This design was run with a modified .lib file in place of the original IHP SG13G2 PDK's. Gate delays, capacitances and power were changed (see the excerpt below), so these are not the results of the original IHP SG13G2. The PDK's .lef, .gds and wire RC files are unchanged.

`config.mk`:
```
export PLATFORM = ihp-sg13g2
export DESIGN_NAME = fetch_ctrl
export DESIGN_NICKNAME = d
export VERILOG_FILES = /design/src/rtl/fetch_ctrl_pkg.sv /design/src/rtl/addsub_16bit.sv /design/src/rtl/fetch_perf_cnt.sv /design/src/rtl/fetch_ctrl.sv
export SDC_FILE = /design/constraint.sdc
export NUM_CORES = 1
export LEC_CHECK = 0
export BUFFER_PORTS_ARGS = -buffer_cell sg13g2_buf_2
export CAP_MARGIN = 20
export CORE_MARGIN = 17
export CORE_UTILIZATION = 30
export DETAILED_ROUTE_END_ITERATION = 16
export LIB_FILES = /design/modified/sg13g2_stdcell_typ_1p20V_25C.lib
export PLACE_DENSITY_LB_ADDON = 0.05
export SETUP_SLACK_MARGIN = 0.15
export SYNTH_ARGS = -nofsm -noshare
export SYNTH_HDL_FRONTEND = slang
export SYNTH_SLANG_ARGS = --single-unit
export TNS_END_PERCENT = 10
```
`constraint.sdc`:
```
create_clock -name clk -period 2.3 [get_ports clk]
set_clock_uncertainty 0.2 [all_clocks]
set_input_delay 0.23 -clock clk [delete_from_list [all_inputs] [get_ports clk]]
set_output_delay 0.23 -clock clk [all_outputs]
set_load 0.03 [all_outputs]
```
`src/rtl/fetch_ctrl_pkg.sv`:
```
// rtl/fetch_ctrl_pkg.sv - shared FSM encodings and PC defaults for the fetch controller
package fetch_ctrl_pkg;

    typedef enum logic [1:0] {
        ST_RUN  = 2'b00,
        ST_MISS = 2'b01,
        ST_HALT = 2'b10
    } fetch_state_t;

    localparam logic [15:0] FETCH_RESET_PC = 16'h0000;
    localparam logic [15:0] FETCH_PC_STEP  = 16'h0002;

endpackage

```
`src/rtl/addsub_16bit.sv`:
```
// rtl/addsub_16bit.sv - 16-bit wrapping adder/subtractor
module addsub_16bit (
    input  logic [15:0] a,
    input  logic [15:0] b,
    input  logic        is_sub,
    output logic [15:0] result
);

    assign result = is_sub ? (a - b) : (a + b);

endmodule

```
`src/rtl/fetch_perf_cnt.sv`:
```
// rtl/fetch_perf_cnt.sv - saturating 16-bit event counter with enable
module fetch_perf_cnt (
    input  logic        clk,
    input  logic        rst_n,
    input  logic        en,
    output logic [15:0] count
);

    always_ff @(posedge clk or negedge rst_n) begin
        if (!rst_n) begin
            count <= 16'h0000;
        end else if (en && (count != 16'hFFFF)) begin
            count <= count + 16'h0001;
        end
    end

endmodule

```
`src/rtl/fetch_ctrl.sv`:
```
// rtl/fetch_ctrl.sv - fetch PC sequencer with miss, stall, redirect and halt handling
// FETCH_PERF_CNT_EN adds miss/stall/redirect performance counters.
module fetch_ctrl
    import fetch_ctrl_pkg::*;
#(
    parameter logic [15:0] RESET_PC = FETCH_RESET_PC,
    parameter logic [15:0] PC_STEP  = FETCH_PC_STEP
) (
    input  logic        clk,
    input  logic        rst_n,
    input  logic        imem_ready,
    input  logic        stall,
    input  logic        br_taken,
    input  logic [15:0] br_target,
    input  logic        hlt_dec,
    output logic        imem_req,
    output logic [15:0] imem_addr,
    output logic [15:0] pc,
    output logic [15:0] pc_plus2,
    output logic        if_valid,
    output logic        flush_ifid,
    output logic        halted
`ifdef FETCH_PERF_CNT_EN
    ,
    output logic [15:0] perf_miss_cyc,
    output logic [15:0] perf_stall_cyc,
    output logic [15:0] perf_redirect
`endif
);

    fetch_state_t state, state_nxt;
    logic [15:0]  pc_nxt;
    logic [15:0]  redir_tgt, redir_tgt_nxt;
    logic         redir_pend, redir_pend_nxt;
    logic         req_c, if_valid_c, flush_c;

    addsub_16bit u_pc_add (
        .a      (pc),
        .b      (PC_STEP),
        .is_sub (1'b0),
        .result (pc_plus2)
    );

    always_ff @(posedge clk or negedge rst_n) begin
        if (!rst_n) begin
            state      <= ST_RUN;
            pc         <= RESET_PC;
            redir_tgt  <= 16'h0000;
            redir_pend <= 1'b0;
        end else begin
            state      <= state_nxt;
            pc         <= pc_nxt;
            redir_tgt  <= redir_tgt_nxt;
            redir_pend <= redir_pend_nxt;
        end
    end

    always_comb begin
        state_nxt      = state;
        pc_nxt         = pc;
        redir_tgt_nxt  = redir_tgt;
        redir_pend_nxt = redir_pend;
        req_c          = 1'b0;
        if_valid_c     = 1'b0;
        flush_c        = 1'b0;
        case (state)
            ST_RUN: begin
                req_c = 1'b1;
                if (br_taken) begin
                    pc_nxt  = br_target;
                    flush_c = 1'b1;
                end else if (hlt_dec) begin
                    state_nxt = ST_HALT;
                    flush_c   = 1'b1;
                end else if (stall) begin
                    if_valid_c = imem_ready;
                end else if (!imem_ready) begin
                    state_nxt = ST_MISS;
                end else begin
                    pc_nxt     = pc_plus2;
                    if_valid_c = 1'b1;
                end
            end
            ST_MISS: begin
                req_c = 1'b1;
                if (br_taken) begin
                    flush_c = 1'b1;
                    // A redirect landing on the completing cycle needs no parking.
                    if (imem_ready) begin
                        pc_nxt         = br_target;
                        redir_pend_nxt = 1'b0;
                        state_nxt      = ST_RUN;
                    end else begin
                        redir_tgt_nxt  = br_target;
                        redir_pend_nxt = 1'b1;
                    end
                end else if (hlt_dec) begin
                    state_nxt      = ST_HALT;
                    redir_pend_nxt = 1'b0;
                end else if (imem_ready) begin
                    state_nxt = ST_RUN;
                    if (redir_pend) begin
                        pc_nxt         = redir_tgt;
                        redir_pend_nxt = 1'b0;
                    end else begin
                        if_valid_c = 1'b1;
                        if (!stall) pc_nxt = pc_plus2;
                    end
                end
            end
            ST_HALT: begin
            end
            default: begin
                state_nxt = ST_RUN;
            end
        endcase
    end

    // Combinational outputs are forced low while reset is asserted.
    assign imem_req   = rst_n & req_c;
    assign if_valid   = rst_n & if_valid_c;
    assign flush_ifid = rst_n & flush_c;
    assign halted     = (state == ST_HALT);
    assign imem_addr  = pc;

`ifdef FETCH_PERF_CNT_EN
    logic miss_en, stall_en, redirect_en;

    assign miss_en     = (state == ST_MISS);
    assign stall_en    = stall && (state != ST_HALT);
    assign redirect_en = br_taken && (state != ST_HALT);

    fetch_perf_cnt u_cnt_miss (
        .clk   (clk),
        .rst_n (rst_n),
        .en    (miss_en),
        .count (perf_miss_cyc)
    );

    fetch_perf_cnt u_cnt_stall (
        .clk   (clk),
        .rst_n (rst_n),
        .en    (stall_en),
        .count (perf_stall_cyc)
    );

    fetch_perf_cnt u_cnt_redirect (
        .clk   (clk),
        .rst_n (rst_n),
        .en    (redirect_en),
        .count (perf_redirect)
    );
`endif

endmodule
```
`ihp-sg13g2_excerpts/config.mk`:
```
# Some lines of ihp-sg13g2/config.mk
# A value set with ?= is a default, which the design's own settings replace.
export DONT_USE_CELLS += \
sg13g2_lgcp_1 \
sg13g2_sighold \
sg13g2_slgcp_1 \
sg13g2_dfrbp_2
export IO_PLACER_V ?= Metal2
export IO_PLACER_H ?= Metal3
export MIN_ROUTING_LAYER    ?= Metal2
export MAX_ROUTING_LAYER    ?= Metal5
```
`ihp-sg13g2_excerpts/tech.lef`:
```
# Some lines of ihp-sg13g2/lef/sg13g2_tech.lef
LAYER Metal1
  TYPE ROUTING ;
  DIRECTION HORIZONTAL ;
  PITCH 0.42 ;
  WIDTH 0.16 ;
END Metal1
LAYER Metal2
  TYPE ROUTING ;
  DIRECTION VERTICAL ;
  PITCH 0.48 ;
  WIDTH 0.20 ;
END Metal2
LAYER Metal3
  TYPE ROUTING ;
  DIRECTION HORIZONTAL ;
  PITCH 0.42 ;
  WIDTH 0.20 ;
END Metal3
LAYER Metal4
  TYPE ROUTING ;
  DIRECTION VERTICAL ;
  PITCH 0.48 ;
  WIDTH 0.20 ;
END Metal4
LAYER Metal5
  TYPE ROUTING ;
  DIRECTION HORIZONTAL ;
  PITCH 0.42 ;
  WIDTH 0.20 ;
END Metal5
# Some lines of ihp-sg13g2/lef/sg13g2_stdcell.lef
SITE CoreSite
  CLASS CORE ;
  SIZE 0.48 BY 3.78 ;
END CoreSite
```
`ihp-sg13g2_excerpts/setRC.tcl`:
```
# Some lines of ihp-sg13g2/setRC.tcl
# Resistance in kohm and capacitance in pF, per um of wire. Final timing uses extracted values instead.
set_layer_rc -layer Metal2 -resistance 2.53519E-03 -capacitance 1.69121E-04
set_layer_rc -layer Metal3 -resistance 1.54329E-03 -capacitance 1.82832E-04
set_layer_rc -layer Metal4 -resistance 6.31424E-04 -capacitance 1.66454E-04
set_layer_rc -layer Metal5 -resistance 6.84051E-04 -capacitance 8.57431E-05
set_wire_rc -signal -resistance 2.07259E-03 -capacitance 1.73072E-04
set_wire_rc -clock -resistance 2.48603E-03 -capacitance 1.44812E-04
```
`ihp-sg13g2_excerpts/modified/cells.lib`:
```
/* modified .lib (not the original values) */
/* An excerpt, not the whole library; the values are the modified ones that the flow read. It holds,
   for a selection of cell families, the type with the most total area after synthesis of run 1.
   Some cells of the worst setup path after synthesis of run 1 are included. Some of that path's
   arcs have their delay table, with only the index points near the path's slews and loads. Where
   several tables fit an arc's edges, the slowest sets its delay; tables that set no delay on this
   path are left out. The other tables are samples, cut to their first index points. Everything else
   is left out. */
/* /design/modified/sg13g2_stdcell_typ_1p20V_25C.lib (modified) */
library (sg13g2_stdcell_typ_1p20V_25C) {
  delay_model : table_lookup;
  capacitive_load_unit (1,pf);
  leakage_power_unit : "1pW";
  time_unit : "1ns";
  voltage_unit : "1V";
  nom_voltage : 1.2;
  power_lut_template (POWER_7x7ds1) {
    variable_1 : input_transition_time;
    variable_2 : total_output_net_capacitance;
  }
  lu_table_template (TIMING_DELAY_7x7ds1) {
    variable_1 : input_net_transition;
    variable_2 : total_output_net_capacitance;
  }
  power_lut_template (passive_POWER_7x1ds1) {
    variable_1 : input_transition_time;
  }
  cell (sg13g2_a22oi_1) {
    area : 10.8486;
    cell_leakage_power : 269.398;
    pin (Y) {
      direction : "output";
      function : "!((A1*A2)+(B1*B2))";
      timing () {
        related_pin : "A1";
        timing_sense : negative_unate;
        timing_type : combinational;
        cell_rise (TIMING_DELAY_7x7ds1) {
          index_1 ("0.0186, 0.0966, 0.174");
          index_2 ("0.001, 0.0234, 0.039");
          values ( \
            "0.0584013, 0.200394, 0.2978", \
            "0.0885902, 0.236364, 0.334174", \
            "0.106543, 0.266305, 0.364989" \
          );
        }
      }
    }
    pin (A1) {
      direction : "input";
      capacitance : 0.00360019;
    }
    pin (A2) {
      direction : "input";
      capacitance : 0.003591;
    }
    pin (B1) {
      direction : "input";
      capacitance : 0.00352393;
    }
    pin (B2) {
      direction : "input";
      capacitance : 0.00349785;
    }
  }
  cell (sg13g2_and2_2) {
    area : 10.8864;
    pin (X) {
      direction : "output";
      function : "(A*B)";
      timing () {
        related_pin : "B";
        timing_sense : positive_unate;
        timing_type : combinational;
        cell_rise (TIMING_DELAY_7x7ds1) {
          index_1 ("0.0186, 0.0966");
          index_2 ("0.001, 0.0468, 0.078");
          values ( \
            "0.0855179, 0.162576, 0.206164", \
            "0.118786, 0.196543, 0.240184" \
          );
        }
      }
    }
    pin (A) {
      direction : "input";
      capacitance : 0.00342716;
    }
    pin (B) {
      direction : "input";
      capacitance : 0.00344685;
    }
  }
  cell (sg13g2_and4_1) {
    area : 14.5152;
    cell_leakage_power : 211.154;
    pin (X) {
      direction : "output";
      function : "(A*B*C*D)";
    }
    pin (A) {
      direction : "input";
      capacitance : 0.00319919;
    }
    pin (B) {
      direction : "input";
      capacitance : 0.00336932;
    }
    pin (C) {
      direction : "input";
      capacitance : 0.00336311;
    }
    pin (D) {
      direction : "input";
      capacitance : 0.00337385;
    }
  }
  cell (sg13g2_and4_2) {
    area : 16.3296;
    pin (X) {
      direction : "output";
      function : "(A*B*C*D)";
      timing () {
        related_pin : "B";
        timing_sense : positive_unate;
        timing_type : combinational;
        cell_rise (TIMING_DELAY_7x7ds1) {
          index_1 ("0.0186, 0.0966, 0.174");
          index_2 ("0.001, 0.0468, 0.078");
          values ( \
            "0.15429, 0.252806, 0.299633", \
            "0.184907, 0.28336, 0.330626", \
            "0.210926, 0.310494, 0.357859" \
          );
        }
      }
    }
    pin (A) {
      direction : "input";
      capacitance : 0.00320445;
    }
    pin (B) {
      direction : "input";
      capacitance : 0.00336498;
    }
    pin (C) {
      direction : "input";
      capacitance : 0.00336203;
    }
    pin (D) {
      direction : "input";
      capacitance : 0.00337109;
    }
  }
  cell (sg13g2_buf_1) {
    area : 7.2576;
    cell_leakage_power : 241.594;
    pin (X) {
      direction : "output";
      function : "A";
    }
    pin (A) {
      direction : "input";
      capacitance : 0.00226339;
    }
  }
  cell (sg13g2_buf_8) {
    area : 23.5872;
    pin (X) {
      direction : "output";
      function : "A";
      timing () {
        related_pin : "A";
        timing_sense : positive_unate;
        timing_type : combinational;
        cell_rise (TIMING_DELAY_7x7ds1) {
          index_1 ("0.0186, 0.0966, 0.174, 0.3294");
          index_2 ("0.001, 0.1872");
          values ( \
            "0.049166, 0.113266", \
            "0.0824371, 0.147572", \
            "0.104083, 0.170945", \
            "0.135383, 0.206173" \
          );
        }
      }
    }
    pin (A) {
      direction : "input";
      capacitance : 0.00856578;
    }
  }
  cell (sg13g2_dfrbpq_1) {
    area : 48.9888;
    cell_leakage_power : 546.252;
    pin (Q) {
      direction : "output";
      function : "IQ";
      timing () {
        related_pin : "CLK";
        timing_sense : non_unate;
        timing_type : rising_edge;
        cell_rise (TIMING_DELAY_7x7ds1) {
          index_1 ("0.0186, 0.0966, 0.174");
          index_2 ("0.039, 0.0648");
          values ( \
            "0.148328, 0.188576", \
            "0.169755, 0.209802", \
            "0.184056, 0.224096" \
          );
        }
      }
    }
    pin (CLK) {
      direction : "input";
      capacitance : 0.00354519;
      internal_power () {
        rise_power (passive_POWER_7x1ds1) {
          index_1 ("0.0186, 0.0966, 0.174");
          values ( \
            "0.010384, 0.0100209, 0.0100457" \
          );
        }
      }
    }
    pin (D) {
      direction : "input";
      capacitance : 0.00181711;
    }
    pin (RESET_B) {
      direction : "input";
      capacitance : 0.00651092;
    }
    ff (IQ,IQN) {
      clear : "RESET_B'";
      clocked_on : "CLK";
      next_state : "D";
    }
  }
  cell (sg13g2_inv_1) {
    area : 5.4432;
    cell_leakage_power : 129.787;
    pin (Y) {
      direction : "output";
      function : "!(A)";
      timing () {
        related_pin : "A";
        timing_sense : negative_unate;
        timing_type : combinational;
        cell_rise (TIMING_DELAY_7x7ds1) {
          index_1 ("0.0186, 0.0966");
          index_2 ("0.001, 0.0234, 0.039");
          values ( \
            "0.0185082, 0.0764072, 0.115323", \
            "0.0358501, 0.114641, 0.155108" \
          );
        }
      }
    }
    pin (A) {
      direction : "input";
      capacitance : 0.00283878;
    }
  }
  cell (sg13g2_mux2_1) {
    area : 18.144;
    cell_leakage_power : 293.143;
    pin (X) {
      direction : "output";
      function : "(!S*A0)+(S*A1)";
      timing () {
        related_pin : "A0";
        timing_sense : positive_unate;
        timing_type : combinational;
        cell_rise (TIMING_DELAY_7x7ds1) {
          index_1 ("0.0186, 0.0966");
          index_2 ("0.001, 0.0234, 0.039");
          values ( \
            "0.055989, 0.106037, 0.137495", \
            "0.081157, 0.13144, 0.162967" \
          );
        }
      }
      internal_power () {
        related_pin : "S";
        rise_power (POWER_7x7ds1) {
          index_1 ("0.0186, 0.0966");
          index_2 ("0.001, 0.0234");
          values ( \
            "0.0119813, 0.0124837", \
            "0.0118608, 0.0123377" \
          );
        }
      }
    }
    pin (A0) {
      direction : "input";
      capacitance : 0.00322544;
    }
    pin (A1) {
      direction : "input";
      capacitance : 0.00334615;
    }
    pin (S) {
      direction : "input";
      capacitance : 0.00585836;
    }
  }
  cell (sg13g2_nand2_1) {
    area : 7.2576;
    cell_leakage_power : 182.803;
    pin (Y) {
      direction : "output";
      function : "!(A*B)";
      timing () {
        related_pin : "A";
        timing_sense : negative_unate;
        timing_type : combinational;
        cell_rise (TIMING_DELAY_7x7ds1) {
          index_1 ("0.0186, 0.0966");
          index_2 ("0.001, 0.0234, 0.039");
          values ( \
            "0.0140852, 0.0538534, 0.0806595", \
            "0.0270975, 0.0802981, 0.10806" \
          );
        }
      }
    }
    pin (A) {
      direction : "input";
      capacitance : 0.00380943;
    }
    pin (B) {
      direction : "input";
      capacitance : 0.00393112;
    }
  }
  cell (sg13g2_nor2_1) {
    area : 7.2576;
    cell_leakage_power : 92.0451;
    pin (Y) {
      direction : "output";
      function : "!(A+B)";
      timing () {
        related_pin : "A";
        timing_sense : negative_unate;
        timing_type : combinational;
        cell_rise (TIMING_DELAY_7x7ds1) {
          index_1 ("0.0186, 0.0966, 0.174");
          index_2 ("0.001, 0.0234, 0.039");
          values ( \
            "0.0331388, 0.136604, 0.20753", \
            "0.0518324, 0.161192, 0.232356", \
            "0.0619897, 0.182645, 0.254717" \
          );
        }
      }
    }
    pin (A) {
      direction : "input";
      capacitance : 0.00377044;
    }
    pin (B) {
      direction : "input";
      capacitance : 0.00361963;
    }
  }
  cell (sg13g2_o21ai_1) {
    area : 9.072;
    cell_leakage_power : 283.674;
    pin (Y) {
      direction : "output";
      function : "!((A1+A2)*B1)";
      timing () {
        related_pin : "A1";
        timing_sense : negative_unate;
        timing_type : combinational;
        cell_rise (TIMING_DELAY_7x7ds1) {
          index_1 ("0.0186, 0.0966");
          index_2 ("0.001, 0.0234");
          values ( \
            "0.0374312, 0.125231", \
            "0.053395, 0.143378" \
          );
        }
      }
      internal_power () {
        related_pin : "B1";
        rise_power (POWER_7x7ds1) {
          index_1 ("0.0186, 0.0966, 0.174");
          index_2 ("0.001, 0.0234");
          values ( \
            "0.00188149, 0.00245205", \
            "0.0017111, 0.00218983", \
            "0.00187584, 0.00202912" \
          );
        }
      }
    }
    pin (A1) {
      direction : "input";
      capacitance : 0.00455159;
    }
    pin (A2) {
      direction : "input";
      capacitance : 0.00450981;
    }
    pin (B1) {
      direction : "input";
      capacitance : 0.004333;
    }
  }
  cell (sg13g2_or2_1) {
    area : 9.072;
    cell_leakage_power : 181.534;
    pin (X) {
      direction : "output";
      function : "(A+B)";
      timing () {
        related_pin : "A";
        timing_sense : positive_unate;
        timing_type : combinational;
        cell_rise (TIMING_DELAY_7x7ds1) {
          index_1 ("0.0186, 0.0966, 0.174");
          index_2 ("0.001, 0.0234");
          values ( \
            "0.0445297, 0.0966494", \
            "0.073889, 0.126422", \
            "0.0928226, 0.146043" \
          );
        }
      }
    }
    pin (A) {
      direction : "input";
      capacitance : 0.00325875;
    }
    pin (B) {
      direction : "input";
      capacitance : 0.0030322;
    }
  }
  cell (sg13g2_xnor2_1) {
    area : 14.5152;
    cell_leakage_power : 274.621;
    pin (Y) {
      direction : "output";
      function : "!(A^B)";
    }
    pin (A) {
      direction : "input";
      capacitance : 0.00820781;
    }
    pin (B) {
      direction : "input";
      capacitance : 0.00742893;
    }
  }
  cell (sg13g2_xor2_1) {
    area : 14.5152;
    pin (X) {
      direction : "output";
      function : "(A^B)";
      timing () {
        related_pin : "B";
        timing_sense : positive_unate;
        timing_type : combinational;
        when : "!A";
        cell_rise (TIMING_DELAY_7x7ds1) {
          index_1 ("0.0186, 0.0966");
          index_2 ("0.0234, 0.039, 0.0648");
          values ( \
            "0.113874, 0.163642, 0.246597", \
            "0.132628, 0.182817, 0.265982" \
          );
        }
      }
    }
    pin (A) {
      direction : "input";
      capacitance : 0.00838809;
    }
    pin (B) {
      direction : "input";
      capacitance : 0.00749799;
    }
  }
}
```
(results with the modified .lib)
The excerpt's cells in the synthesized netlist of run 1.
Instances and area: dfrbpq_1 (count 35, total area 1714.6 sq um); mux2_1 (count 22, total area 399.2 sq um); o21ai_1 (count 26, total area 235.9 sq um); buf_1 (count 21, total area 152.4 sq um); nor2_1 (count 15, total area 108.9 sq um); a22oi_1 (count 10, total area 108.5 sq um); nand2_1 (count 14, total area 101.6 sq um); xnor2_1 (count 7, total area 101.6 sq um); xor2_1 (count 7, total area 101.6 sq um); buf_8 (count 3, total area 70.8 sq um); and4_1 (count 4, total area 58.1 sq um); inv_1 (count 9, total area 49.0 sq um); or2_1 (count 4, total area 36.3 sq um); and4_2 (count 2, total area 32.7 sq um); and2_2 (count 1, total area 10.9 sq um); types not in the excerpt (16) (count 63, total area 660.4 sq um); total (count 243, total area 3942.3 sq um).

Worst setup path after synthesis of run 1, arc by arc. Ideal clock, no wire load.

Kind: reg-to-output. Clock arrival at the launching flip-flop: 0.0000 ns.

Arc by arc: dfrbpq_1 (pins CLK->Q, transitions rise->rise, input slew 0.0000 ns, output load 0.0410 pF, cell delay 0.1463 ns, output arrival 0.1463 ns); buf_8 (pins A->X, transitions rise->rise, input slew 0.0972 ns, output load 0.0301 pF, cell delay 0.0928 ns, output arrival 0.2391 ns); and4_1 (pins C->X, transitions rise->rise, input slew 0.0280 ns, output load 0.0087 pF, cell delay 0.1661 ns, output arrival 0.4052 ns); buf_8 (pins A->X, transitions rise->rise, input slew 0.0611 ns, output load 0.0409 pF, cell delay 0.0812 ns, output arrival 0.4864 ns); and4_2 (pins B->X, transitions rise->rise, input slew 0.0311 ns, output load 0.0184 pF, cell delay 0.1966 ns, output arrival 0.6830 ns); and2_2 (pins B->X, transitions rise->rise, input slew 0.0728 ns, output load 0.0123 pF, cell delay 0.1278 ns, output arrival 0.8108 ns); xor2_1 (pins B->X, transitions rise->rise, input slew 0.0466 ns, output load 0.0300 pF, cell delay 0.1417 ns, output arrival 0.9525 ns).

Arrival: 0.9525 ns. Data required time: 1.8700 ns. Setup slack: 0.9175 ns.

(results with the modified .lib)
==> flow_metrics.tcl, run 1 <==
set metrics [dict create \
    io_buffers 73 \
    cts-root-buf "sg13g2_buf_4" \
    timing_max_transition_violations_final 0 \
    max_slew.worst_pin.slew_ns 0.391 \
    floorplan.die_area_um2 22100 \
    maximum_number_of_pins_on_one_net_before_global_route_repair 9 \
    post_cts.repair.setup_buffers 0 \
    rsz0062_at_grt "no" \
    clock.fmax_mhz 578 \
    maxSlewHeadroom_pct 84.4 \
    timing.setup.critical_path_class "in2reg" \
    fin_hold_ws_ns -0.00173 \
    post-route-util_pct 41.0 \
    dpl-instance-area_um2 4470 \
    count_of_antenna_diodes_in_the_layout 0 \
    synthCells 243 \
    post-route-worst-setup-slack_ns 0.569 \
    finalInstanceArea_um2 5130 \
    start_kind "input pin" \
    grt_pass1_vias 2212 \
    core_area_um2 12500 \
    detailroute.wirelength.metal3_mm 4.59 \
    dr.pass1.iters 4 \
    seq_area_frac_synth_pct 43.5 \
    grt_overflow 0 \
    syn_to_final_growth_pct 30.2 \
    route.detailed.wl_per_inst_um 28.6 \
    final_min_period_over_clock_period_pct 75.3 \
    drv_cap 0 \
    violations "negative hold slack" \
    total_leakage_power_nw 570 \
    worstSkewPairLatency_ns 0.20 \
    initial_utilization_pct 31.5 \
    multiInputGateArea_um2 1890 \
    critical_path_peak_fanout 6 \
    final.setup.tns_ns 0 \
    tritoncts_clock_tree "built" \
    grt_pass1_wl_mm 15.6 \
    crit_path_cell_trace "dlygate4sd3_1 -> buf_2 -> nor4_2 -> buf_1 -> mux2_1 -> dlygate4sd3_1" \
    drt.antenna.violating_nets 0 \
    place_congestion 0.492 \
    dp.final_hpwl_mm 7.55 \
    cts_buffers 9 \
    fill_cells 819 \
    path_delay_family "buffers and inverters" \
    dp.cells 307 \
    netlist-cell-type-count 31 \
    pre_cts_ws_ns 0.842 \
    worstPathRequired_ns 2.23 \
    path_buf_inv 4 \
    post_route_cells_drive_above_1_share_pct 26.4 \
    num_rows 29 \
    detailed_router_s_first_iteration_violation_count 131 \
    sum_of_routed_wire_length_over_all_layers_mm 9.97 \
    critPathCaptureType "flop" \
    timing.critical_path.arrival_ns 1.67 \
    hold_class "reg2reg" \
    drt-vias-per-instance 5.84 \
    io-pin-count 74 \
    number_of_antenna_violations_at_the_first_check_in_global_routing 0 \
    numClockSinks 35 \
    final_nets 368 \
    layout_min_cycle_time_ns 1.73 \
    run_status "finished, violations left" \
    global_route.usage.total_pct 6.41 \
    routed-wl-metal4_um 89 \
    syn_area_um2 3940 \
    yosys_warnings 1 \
    totalPowerFinal_mw 3.07 \
    tapcell.inserted 0 \
    finalHoldViolCount 4 \
    power_density_nw_per_um2 598 \
    timing.critical_path.slowest_cell_delay_ns 0.33 \
    slowest_stage "sg13g2_dlygate4sd3_1" \
    fp.dieW_um 149 \
    clock_tree.buffer_depth 2 \
    clk_pin_slew_ns 0.04 \
    chipHeight_um 149 \
    synth-seq-cells 35 \
    setup_viol_count_final 0 \
    route.detailed.drc 0 \
    detailroute.via_count 2039 \
    area.sequential_um2 1710 \
    fin_cells 349 \
    route.layer.metal2.wl_mm 5.29 \
    vdd_drop_max_mv 5.90 \
    drv_fanout 0 \
    postSynthNetCount 265 \
    avgSynthCellArea_um2 16.2 \
    most_used_cell_cp "sg13g2_dlygate4sd3_1" \
    clock_tree.htree_level_count 3 \
]
==> cells in the mapped netlist (all sizes together) <==
cell type   n  area share [%]
a21oi       9             2.1
nand4       1            0.28
nand2b      7             1.6
nand3       3            0.69
and2        7             1.7
and4        6             2.3
nand3b      2            0.64
nor2b       7             1.6
a21o        3            0.97
nor3        6             1.4
inv         9             1.2
or2         4            0.92
nor2       15             2.8
or4         1            0.37
a221oi      7             2.6
buf        31             7.4
nand2      14             2.6
a22oi      10             2.8
and3        1            0.32
xnor2       7             2.6
nor4        3             1.1
dfrbpq     35              43
mux2       22              10
o21ai      26             6.0
xor2        7             2.6
==> placed cells by master (no fill, tap or decap), drive strengths merged <==
| cell type | instances |
|---|---|
| nor2 | 15 |
| and3 | 1 |
| and2 | 7 |
| nand3b | 2 |
| inv | 9 |
| nand4 | 1 |
| nand3 | 3 |
| or4 | 1 |
| nor3 | 6 |
| a22oi | 10 |
| buf | 109 |
| dlygate4sd3 | 28 |
| dfrbpq | 35 |
| mux2 | 22 |
| nor2b | 7 |
| a21o | 3 |
| a221oi | 7 |
| o21ai | 26 |
| nor4 | 3 |
| nand2b | 7 |
| and4 | 6 |
| nand2 | 14 |
| or2 | 4 |
| a21oi | 9 |
| xnor2 | 7 |
| xor2 | 7 |
==> final timing paths <==
check	start	end	slack, ns	depth (start not counted)
max in group asynchronous	rst_n	imem_addr[5]	1.05	4
worst max-delay path	imem_ready	redir_tgt[4]	0.57	6
worst min-delay path	redir_tgt[13]	redir_tgt[13]	-0.002	1
worst max register to register	state[0]	redir_tgt[4]	0.64	6
worst min register to register	redir_tgt[13]	redir_tgt[13]	-0.002	1
min in group asynchronous	rst_n	redir_tgt[11]	0.32	2
==> cell type report <==
class | count | area share (%)
multi-input combinational | 168 | 36.7
inverter | 9 | 0.954
sequential | 35 | 33.4
clock buffer | 14 | 3.96
timing repair buffer | 123 | 24.9
==> power breakdown <==
part	switching, mW	internal [mW]
registers	0.183	1.04
clock network	0.179	0.291
logic	0.768	0.608
==> worst reg2reg max path: cells and delay by family, from the launching register on <==
kind / cells / stage delay, ns
muxes: 1 / 0.15
DFF: 1 / 0.11
buffers and inverters: 4 / 0.81
and+or+nand+nor: 1 / 0.32
==> flip-flops by register name, summed over array words and instances, names as in the netlist <==
signal	count
imem_addr	16
redir_tgt	16
state	2
redir_pend	1
==> per-layer routing <==
metal | part of all wire, % | vias to the layer above | global-route usage (%)
Metal3 | 46 | 15 | 10.5
Metal2 | 53 | 947 | 15.7
Metal1 | - | 1077 | -
Metal4 | 0.89 | 0 | 0
Metal5 | 0 | - | 0
==> cell families (layout without fill, tap and decap cells) <==
| group | Yosys count | after routing | share of synthesized area (%) |
|---|---|---|---|
| compound gates | 55 | 55 | 14.3 |
| buf+inv | 40 | 146 | 8.65 |
| simple gates | 77 | 77 | 18.2 |
| xor+xnor | 14 | 14 | 5.15 |
| mux | 22 | 22 | 10.1 |
| flops | 35 | 35 | 43.5 |
==> what timing repair did <==
action	in CTS	in global routing
gates resized for setup	0	0
endpoints found under the hold margin	20	4
hold buffers	27	1
setup endpoints to repair	0	0
(Power assumes the default switching activity.)
==> run 2, diff against run 1 <==
clock period = 1.4 ns   (was 2.3 ns; I/O delays follow)
(results with the modified .lib)
==> run 2 against run 1 <==
  * The run still ends with negative hold slack unresolved
  * Final area is 7.8% higher
  * Sequential share of layout area is 2.2 points lower
  * Critical path type is now reg2out
  * Non-clock buffer count is 23 higher
  * Core utilization is 3.2 points higher
  * Clock power increased by 71%
  * Cell count up 7.2%
  * Flip-flop and latch count did not move
  * Via count up 0.29%
  * Count of clock-buffer cells in the layout increased by 2
  * Die area did not move
==> flow_metrics.tcl, run 2 (synthesis results as in run 1) <==
set metrics [dict create \
    run_status "finished, violations left" \
    violations "negative hold slack" \
    worstSkewPairLatency_ns 0.20 \
    clock_tree.buffer_depth 2 \
    floorplan.die_area_um2 22100 \
    dp.final_hpwl_mm 7.54 \
    p_int_mw 3.48 \
    timing.hold.worst.start "redir_tgt[14]" \
    global_route.usage.total_pct 6.40 \
    clkPwrFrac_pct 14.9 \
    tapcell.inserted 0 \
    syn_to_final_growth_pct 40.5 \
    maxSlewHeadroom_pct 88.4 \
    dpl-instance-area_um2 4590 \
    finalInstanceArea_um2 5540 \
    clock_tree.htree_level_count 3 \
    seq_power_share_pct 35.7 \
    post_route_cells_drive_above_1_share_pct 31.0 \
    net-switching-power_mw 1.90 \
    num_rows 29 \
    io-pin-count 74 \
    route.layer.metal2.wl_mm 5.29 \
    global_route.usage.metal3_pct 10.9 \
    start_kind "flop" \
    detailroute.wirelength.metal3_mm 4.71 \
    post-route-worst-setup-slack_ns 0.0555 \
    drt-vias-per-instance 5.47 \
    critPathCaptureType "primary output" \
    finalHoldViolCount 1 \
    r2r_cells 7 \
    drt.antenna.violating_nets 0 \
    tritoncts_clock_tree "built" \
    worst_hold_path.endpoint "redir_tgt[14]" \
    clock.fmax_mhz 744 \
    max_slew.worst_pin.slew_ns 0.292 \
    count_of_antenna_diodes_in_the_layout 0 \
    routed-wl-metal4_um 56 \
    totalPowerFinal_mw 5.38 \
    critical_path_peak_fanout 4 \
    worstReg2RegEnd "imem_addr[11]" \
    worstReg2RegStart "imem_addr[3]" \
    initial_utilization_pct 31.5 \
    gr-usage-metal2_pct 15.1 \
    dr.pass1.iters 4 \
    slowest_stage "sg13g2_and4_2" \
    rsz0062_at_grt "yes" \
    timing_max_transition_violations_final 0 \
    grt_use_metal4_pct 0 \
    multiInputGateArea_um2 1910 \
    cts-root-buf "sg13g2_buf_4" \
    final_min_period_over_clock_period_pct 96.0 \
    area.sequential_um2 1730 \
    worstPathRequired_ns 1.06 \
    route.detailed.wl_per_inst_um 26.9 \
    fp.dieW_um 149 \
    detailed_router_s_first_iteration_violation_count 127 \
    final_cell_mix "76 x sg13g2_buf_2, 33 x sg13g2_dlygate4sd3_1, 30 x sg13g2_buf_1" \
    number_of_antenna_violations_at_the_first_check_in_global_routing 0 \
    numClockSinks 35 \
    vdd_drop_max_mv 10.8 \
    crit_path_cell_trace "and4_2 -> and4_2 -> buf_1 -> xor2_1 -> buf_2" \
    fin_hold_ws_ns -0.00279 \
    maximum_number_of_pins_on_one_net_before_global_route_repair 9 \
    route.detailed.drc 0 \
    drv_cap 0 \
    clk_pin_slew_ns 0.04 \
    combinational_group_share_of_total_power_pct 49.4 \
    io_buffers 73 \
    core_area_um2 12500 \
    setup.reg_to_reg.worst_slack_ns 0.16 \
    timing.critical_path.slowest_cell_delay_ns 0.23 \
    fill_cells 798 \
    chipHeight_um 149 \
    netSwitchingFraction_pct 35.3 \
    final_nets 391 \
    detailroute.via_count 2045 \
    path_buf_inv 2 \
    timing.setup.critical_path_class "reg2out" \
    final.setup.tns_ns 0 \
    layout_min_cycle_time_ns 1.34 \
    hold_class "reg2reg" \
    grt_pass1_wl_mm 15.6 \
    mostFrequentLayoutCell "sg13g2_buf_2" \
    global_route.peak_usage_layer "Metal2" \
    grt_overflow 0 \
    drv_fanout 0 \
    path_delay_family "simple AND/OR/NAND/NOR gates" \
    hold_depth 1 \
    pre_cts_ws_ns 0.129 \
    sum_of_routed_wire_length_over_all_layers_mm 10.1 \
    place_congestion 0.494 \
    total_leakage_power_nw 563 \
    cts_buffers 9 \
    setup_viol_count_final 0 \
    grt_pass1_vias 2340 \
    power_density_nw_per_um2 972 \
    timing.critical_path.arrival_ns 1.00 \
    most_used_cell_cp "sg13g2_and4_2" \
]
-- run 2: worst reg2reg max path: stages (launching register included) --
cell and delay, ns:
sg13g2_dfrbpq_2 0.11, sg13g2_and4_2 0.23, sg13g2_buf_1 0.12, sg13g2_nand4_1 0.14, sg13g2_buf_1 0.13, sg13g2_mux2_1 0.09, sg13g2_a21oi_1 0.09, sg13g2_a22oi_1 0.08
-- run 2: power by group through the flow --
stage	Combinational (mW)	Sequential, mW	Clock (mW)
after CTS	2.56	1.92	0.819
final	2.66	1.92	0.802
after detailed placement	2.26	1.98	0
after global placement	2.27	1.97	0
after global routing	2.86	1.96	0.865
after floorplan	1.32	2.14	0
-- run 2: layer usage --
metal   vias to the layer above  share of wire [%]
Metal1                     1119                  -
Metal3                       13                 47
Metal5                        -                  0
Metal2                      913                 53
Metal4                        0               0.56
-- run 2: per-stage QoR --
step                utilization (%)  cells
floorplan                         -    243
global placement               36.6    317
detailed placement             36.6    317
CTS                            43.4    373
global route                   44.2    374
finish                         44.2    374
-- run 2: worst max-delay path by stage --
stage,endpoint,cells past startpoint,from
2_1_floorplan,pc_plus2[15],6,imem_addr[1]
3_3_place_gp,imem_addr[11],6,imem_addr[2]
3_5_place_dp,pc_plus2[15],5,imem_addr[6]
4_1_cts,pc_plus2[15],5,imem_addr[2]
5_1_grt,pc_plus2[15],5,imem_addr[3]
6_report,pc_plus2[14],5,imem_addr[3]
-- run 2: repair_timing --
item                                    in CTS  in global routing
setup buffers                                7                  1
pin swaps                                    4                  8
hold buffers                                33                  0
endpoints found under the hold margin       39                  0
resized for setup                           12                 14
endpoints found under the setup margin      12                 12
-- run 2: layout make-up --
type                    count  area share [%]
clock buffers              16            3.93
inverters                   9           0.885
multi-input cells         168            34.5
flip-flops and latches     35            31.2
repair buffers            146            29.5
==> run 3, diff against run 2 <==
clock period = 1.3 ns   (was 1.4 ns; I/O delays follow)
(results with the modified .lib)
==> run 3 against run 2 <==
  * The flow finishes with violations (negative hold slack, negative setup slack)
  * Total power up 10%
  * Non-clock buffer count up 17
  * Flip-flop and latch count unchanged
  * Sequential share of layout area down 1.3 points
  * Register-to-register slack about the same
  * Cell count up 4.0%
  * Combinational power up 15%
  * Largest power group unchanged
==> flow_metrics.tcl, run 3 (synthesis results as in run 1) <==
set metrics [dict create \
    run_status "finished, violations left" \
    violations "negative hold slack, negative setup slack" \
    post-route-worst-setup-slack_ns -0.0286 \
    clock_tree.htree_level_count 3 \
    timing.critical_path.arrival_ns 1.00 \
    vdd_drop_max_mv 8.57 \
    netSwitchingFraction_pct 35.1 \
    fp.dieW_um 149 \
    rsz0062_at_grt "yes" \
    net-switching-power_mw 2.08 \
    grt_pass1_wl_mm 16.1 \
    totalPowerFinal_mw 5.92 \
    dp.final_hpwl_mm 7.84 \
    most_used_cell_cp "sg13g2_and4_2" \
    p_int_mw 3.84 \
    clkPwrFrac_pct 14.2 \
    drv_fanout 0 \
    detailroute.via_count 2154 \
    final_min_period_over_clock_period_pct 102 \
    cts-root-buf "sg13g2_buf_4" \
    io-pin-count 74 \
    layout_min_cycle_time_ns 1.33 \
    clock.fmax_mhz 753 \
    total_leakage_power_nw 560 \
    initial_utilization_pct 31.5 \
    clk_pin_slew_ns 0.04 \
    maximum_number_of_pins_on_one_net_before_global_route_repair 9 \
    critical_path_peak_fanout 4 \
    sum_of_routed_wire_length_over_all_layers_mm 10.5 \
    mostFrequentLayoutCell "sg13g2_buf_2" \
    drt-vias-per-instance 5.54 \
    grt_overflow 0 \
    timing.critical_path.slowest_cell_delay_ns 0.22 \
    io_buffers 73 \
    maxSlewHeadroom_pct 88.0 \
    drv_cap 0 \
    route.detailed.wl_per_inst_um 27.0 \
    timing_max_transition_violations_final 0 \
    core_area_um2 12500 \
    number_of_antenna_violations_at_the_first_check_in_global_routing 0 \
    worstSkewPairLatency_ns 0.20 \
    worstPathRequired_ns 0.97 \
    final_nets 408 \
    route.detailed.drc 0 \
    drt.antenna.violating_nets 0 \
    clock_tree.buffer_depth 2 \
    max_slew.worst_pin.slew_ns 0.300 \
    combinational_group_share_of_total_power_pct 51.4 \
    num_rows 29 \
    power_density_nw_per_um2 1030 \
    setup_viol_count_final 2 \
    post_route_cells_drive_above_1_share_pct 30.8 \
    syn_to_final_growth_pct 46.0 \
    final_cell_mix "76 x sg13g2_buf_2, 35 x sg13g2_buf_1, 33 x sg13g2_dlygate4sd3_1" \
    seq_power_share_pct 34.4 \
    hold_class "reg2reg" \
    numClockSinks 35 \
    critPathCaptureType "primary output" \
    place_congestion 0.504 \
    tapcell.inserted 0 \
    fin_hold_ws_ns -0.00257 \
    timing.setup.critical_path_class "reg2out" \
    crit_path_cell_trace "and4_2 -> and4_2 -> and2_2 -> xor2_1 -> buf_8" \
    dr.pass1.iters 4 \
    detailed_router_s_first_iteration_violation_count 109 \
    tritoncts_clock_tree "built" \
    global_route.usage.total_pct 6.67 \
    slowest_stage "sg13g2_and4_2" \
    floorplan.die_area_um2 22100 \
    final.setup.tns_ns -0.0377 \
    count_of_antenna_diodes_in_the_layout 0 \
    chipHeight_um 149 \
    start_kind "flop" \
    cts_buffers 9 \
    finalHoldViolCount 2 \
    grt_pass1_vias 2345 \
]
==> run 3: changes by cell type in the layout (fill, tap and decap cells not counted), moves of 2 or more <==
cell,delta
sg13g2_dlygate4sd2_1,+2
sg13g2_buf_8,+6
sg13g2_dfrbpq_2,-3
sg13g2_buf_4,+2
sg13g2_dfrbpq_1,+3
sg13g2_buf_1,+5
==> run 3: final timing paths <==
kind / from / to / slack, ns / cells after the start
min in group asynchronous: rst_n / imem_addr[11] / 0.01 / 2
max in group asynchronous: rst_n / imem_addr[0] / 0.39 / 4
min: redir_tgt[12] / redir_tgt[12] / -0.003 / 1
min reg2reg: redir_tgt[12] / redir_tgt[12] / -0.003 / 1
max reg2reg: state[0] / redir_tgt[5] / 0.16 / 5
max: imem_addr[1] / pc_plus2[15] / -0.03 / 5
==> run 3: through the flow <==
step,utilization [%],instance area [um^2],setup slack (ns),instances
finish,46.0,5760,-0.0286,389
global route,46.0,5760,-0.0941,389
CTS,44.9,5620,-0.0500,383
detailed placement,37.4,4690,0.100,331
global placement,37.4,4690,0.0979,331
floorplan,-,3950,0.0597,243
==> run 3: repair_timing <==
item | CTS | global route
setup endpoints to repair | 12 | 43
resized for setup | 26 | 21
hold buffers | 34 | 1
hold endpoints to repair | 36 | 1
setup buffers | 4 | 5
pin swaps | 6 | 12
==> run 3: layer usage <==
layer | track usage (%) | wire, um | vias up | share of wire, %
Metal3 | 11.0 | 4840 | 24 | 46
Metal1 | - | - | 1155 | -
Metal4 | 0 | 95 | 0 | 0.91
Metal5 | 0 | 0 | - | 0
Metal2 | 16.3 | 5550 | 975 | 53
==> run 3: critical path: cells and delay by family, from the launching register on <==
kind / cells / cell delay [ns]
AND/OR/NAND/NOR: 3 / 0.54
flip-flops: 1 / 0.11
XOR/XNOR: 1 / 0.08
buffers and inverters: 1 / 0.08
==> run 3: cell type report <==
| class | count | area (um^2) |
|---|---|---|
| Inverter | 9 | 49.0 |
| Clock buffer | 14 | 203 |
| Sequential cell | 35 | 1720 |
| Timing Repair Buffer | 163 | 1890 |
| Multi-Input combinational cell | 168 | 1900 |
| Fill cell | 783 | 6770 |
==> run 3: power groups by stage <==
stage	combinational, mW	clock (mW)	sequential, mW
final	3.05	0.842	2.04
after global routing	3.25	0.917	2.08
after CTS	3.01	0.857	2.05
after detailed placement	2.55	0	2.07
after global placement	2.56	0	2.06
after floorplan	1.43	0	2.30
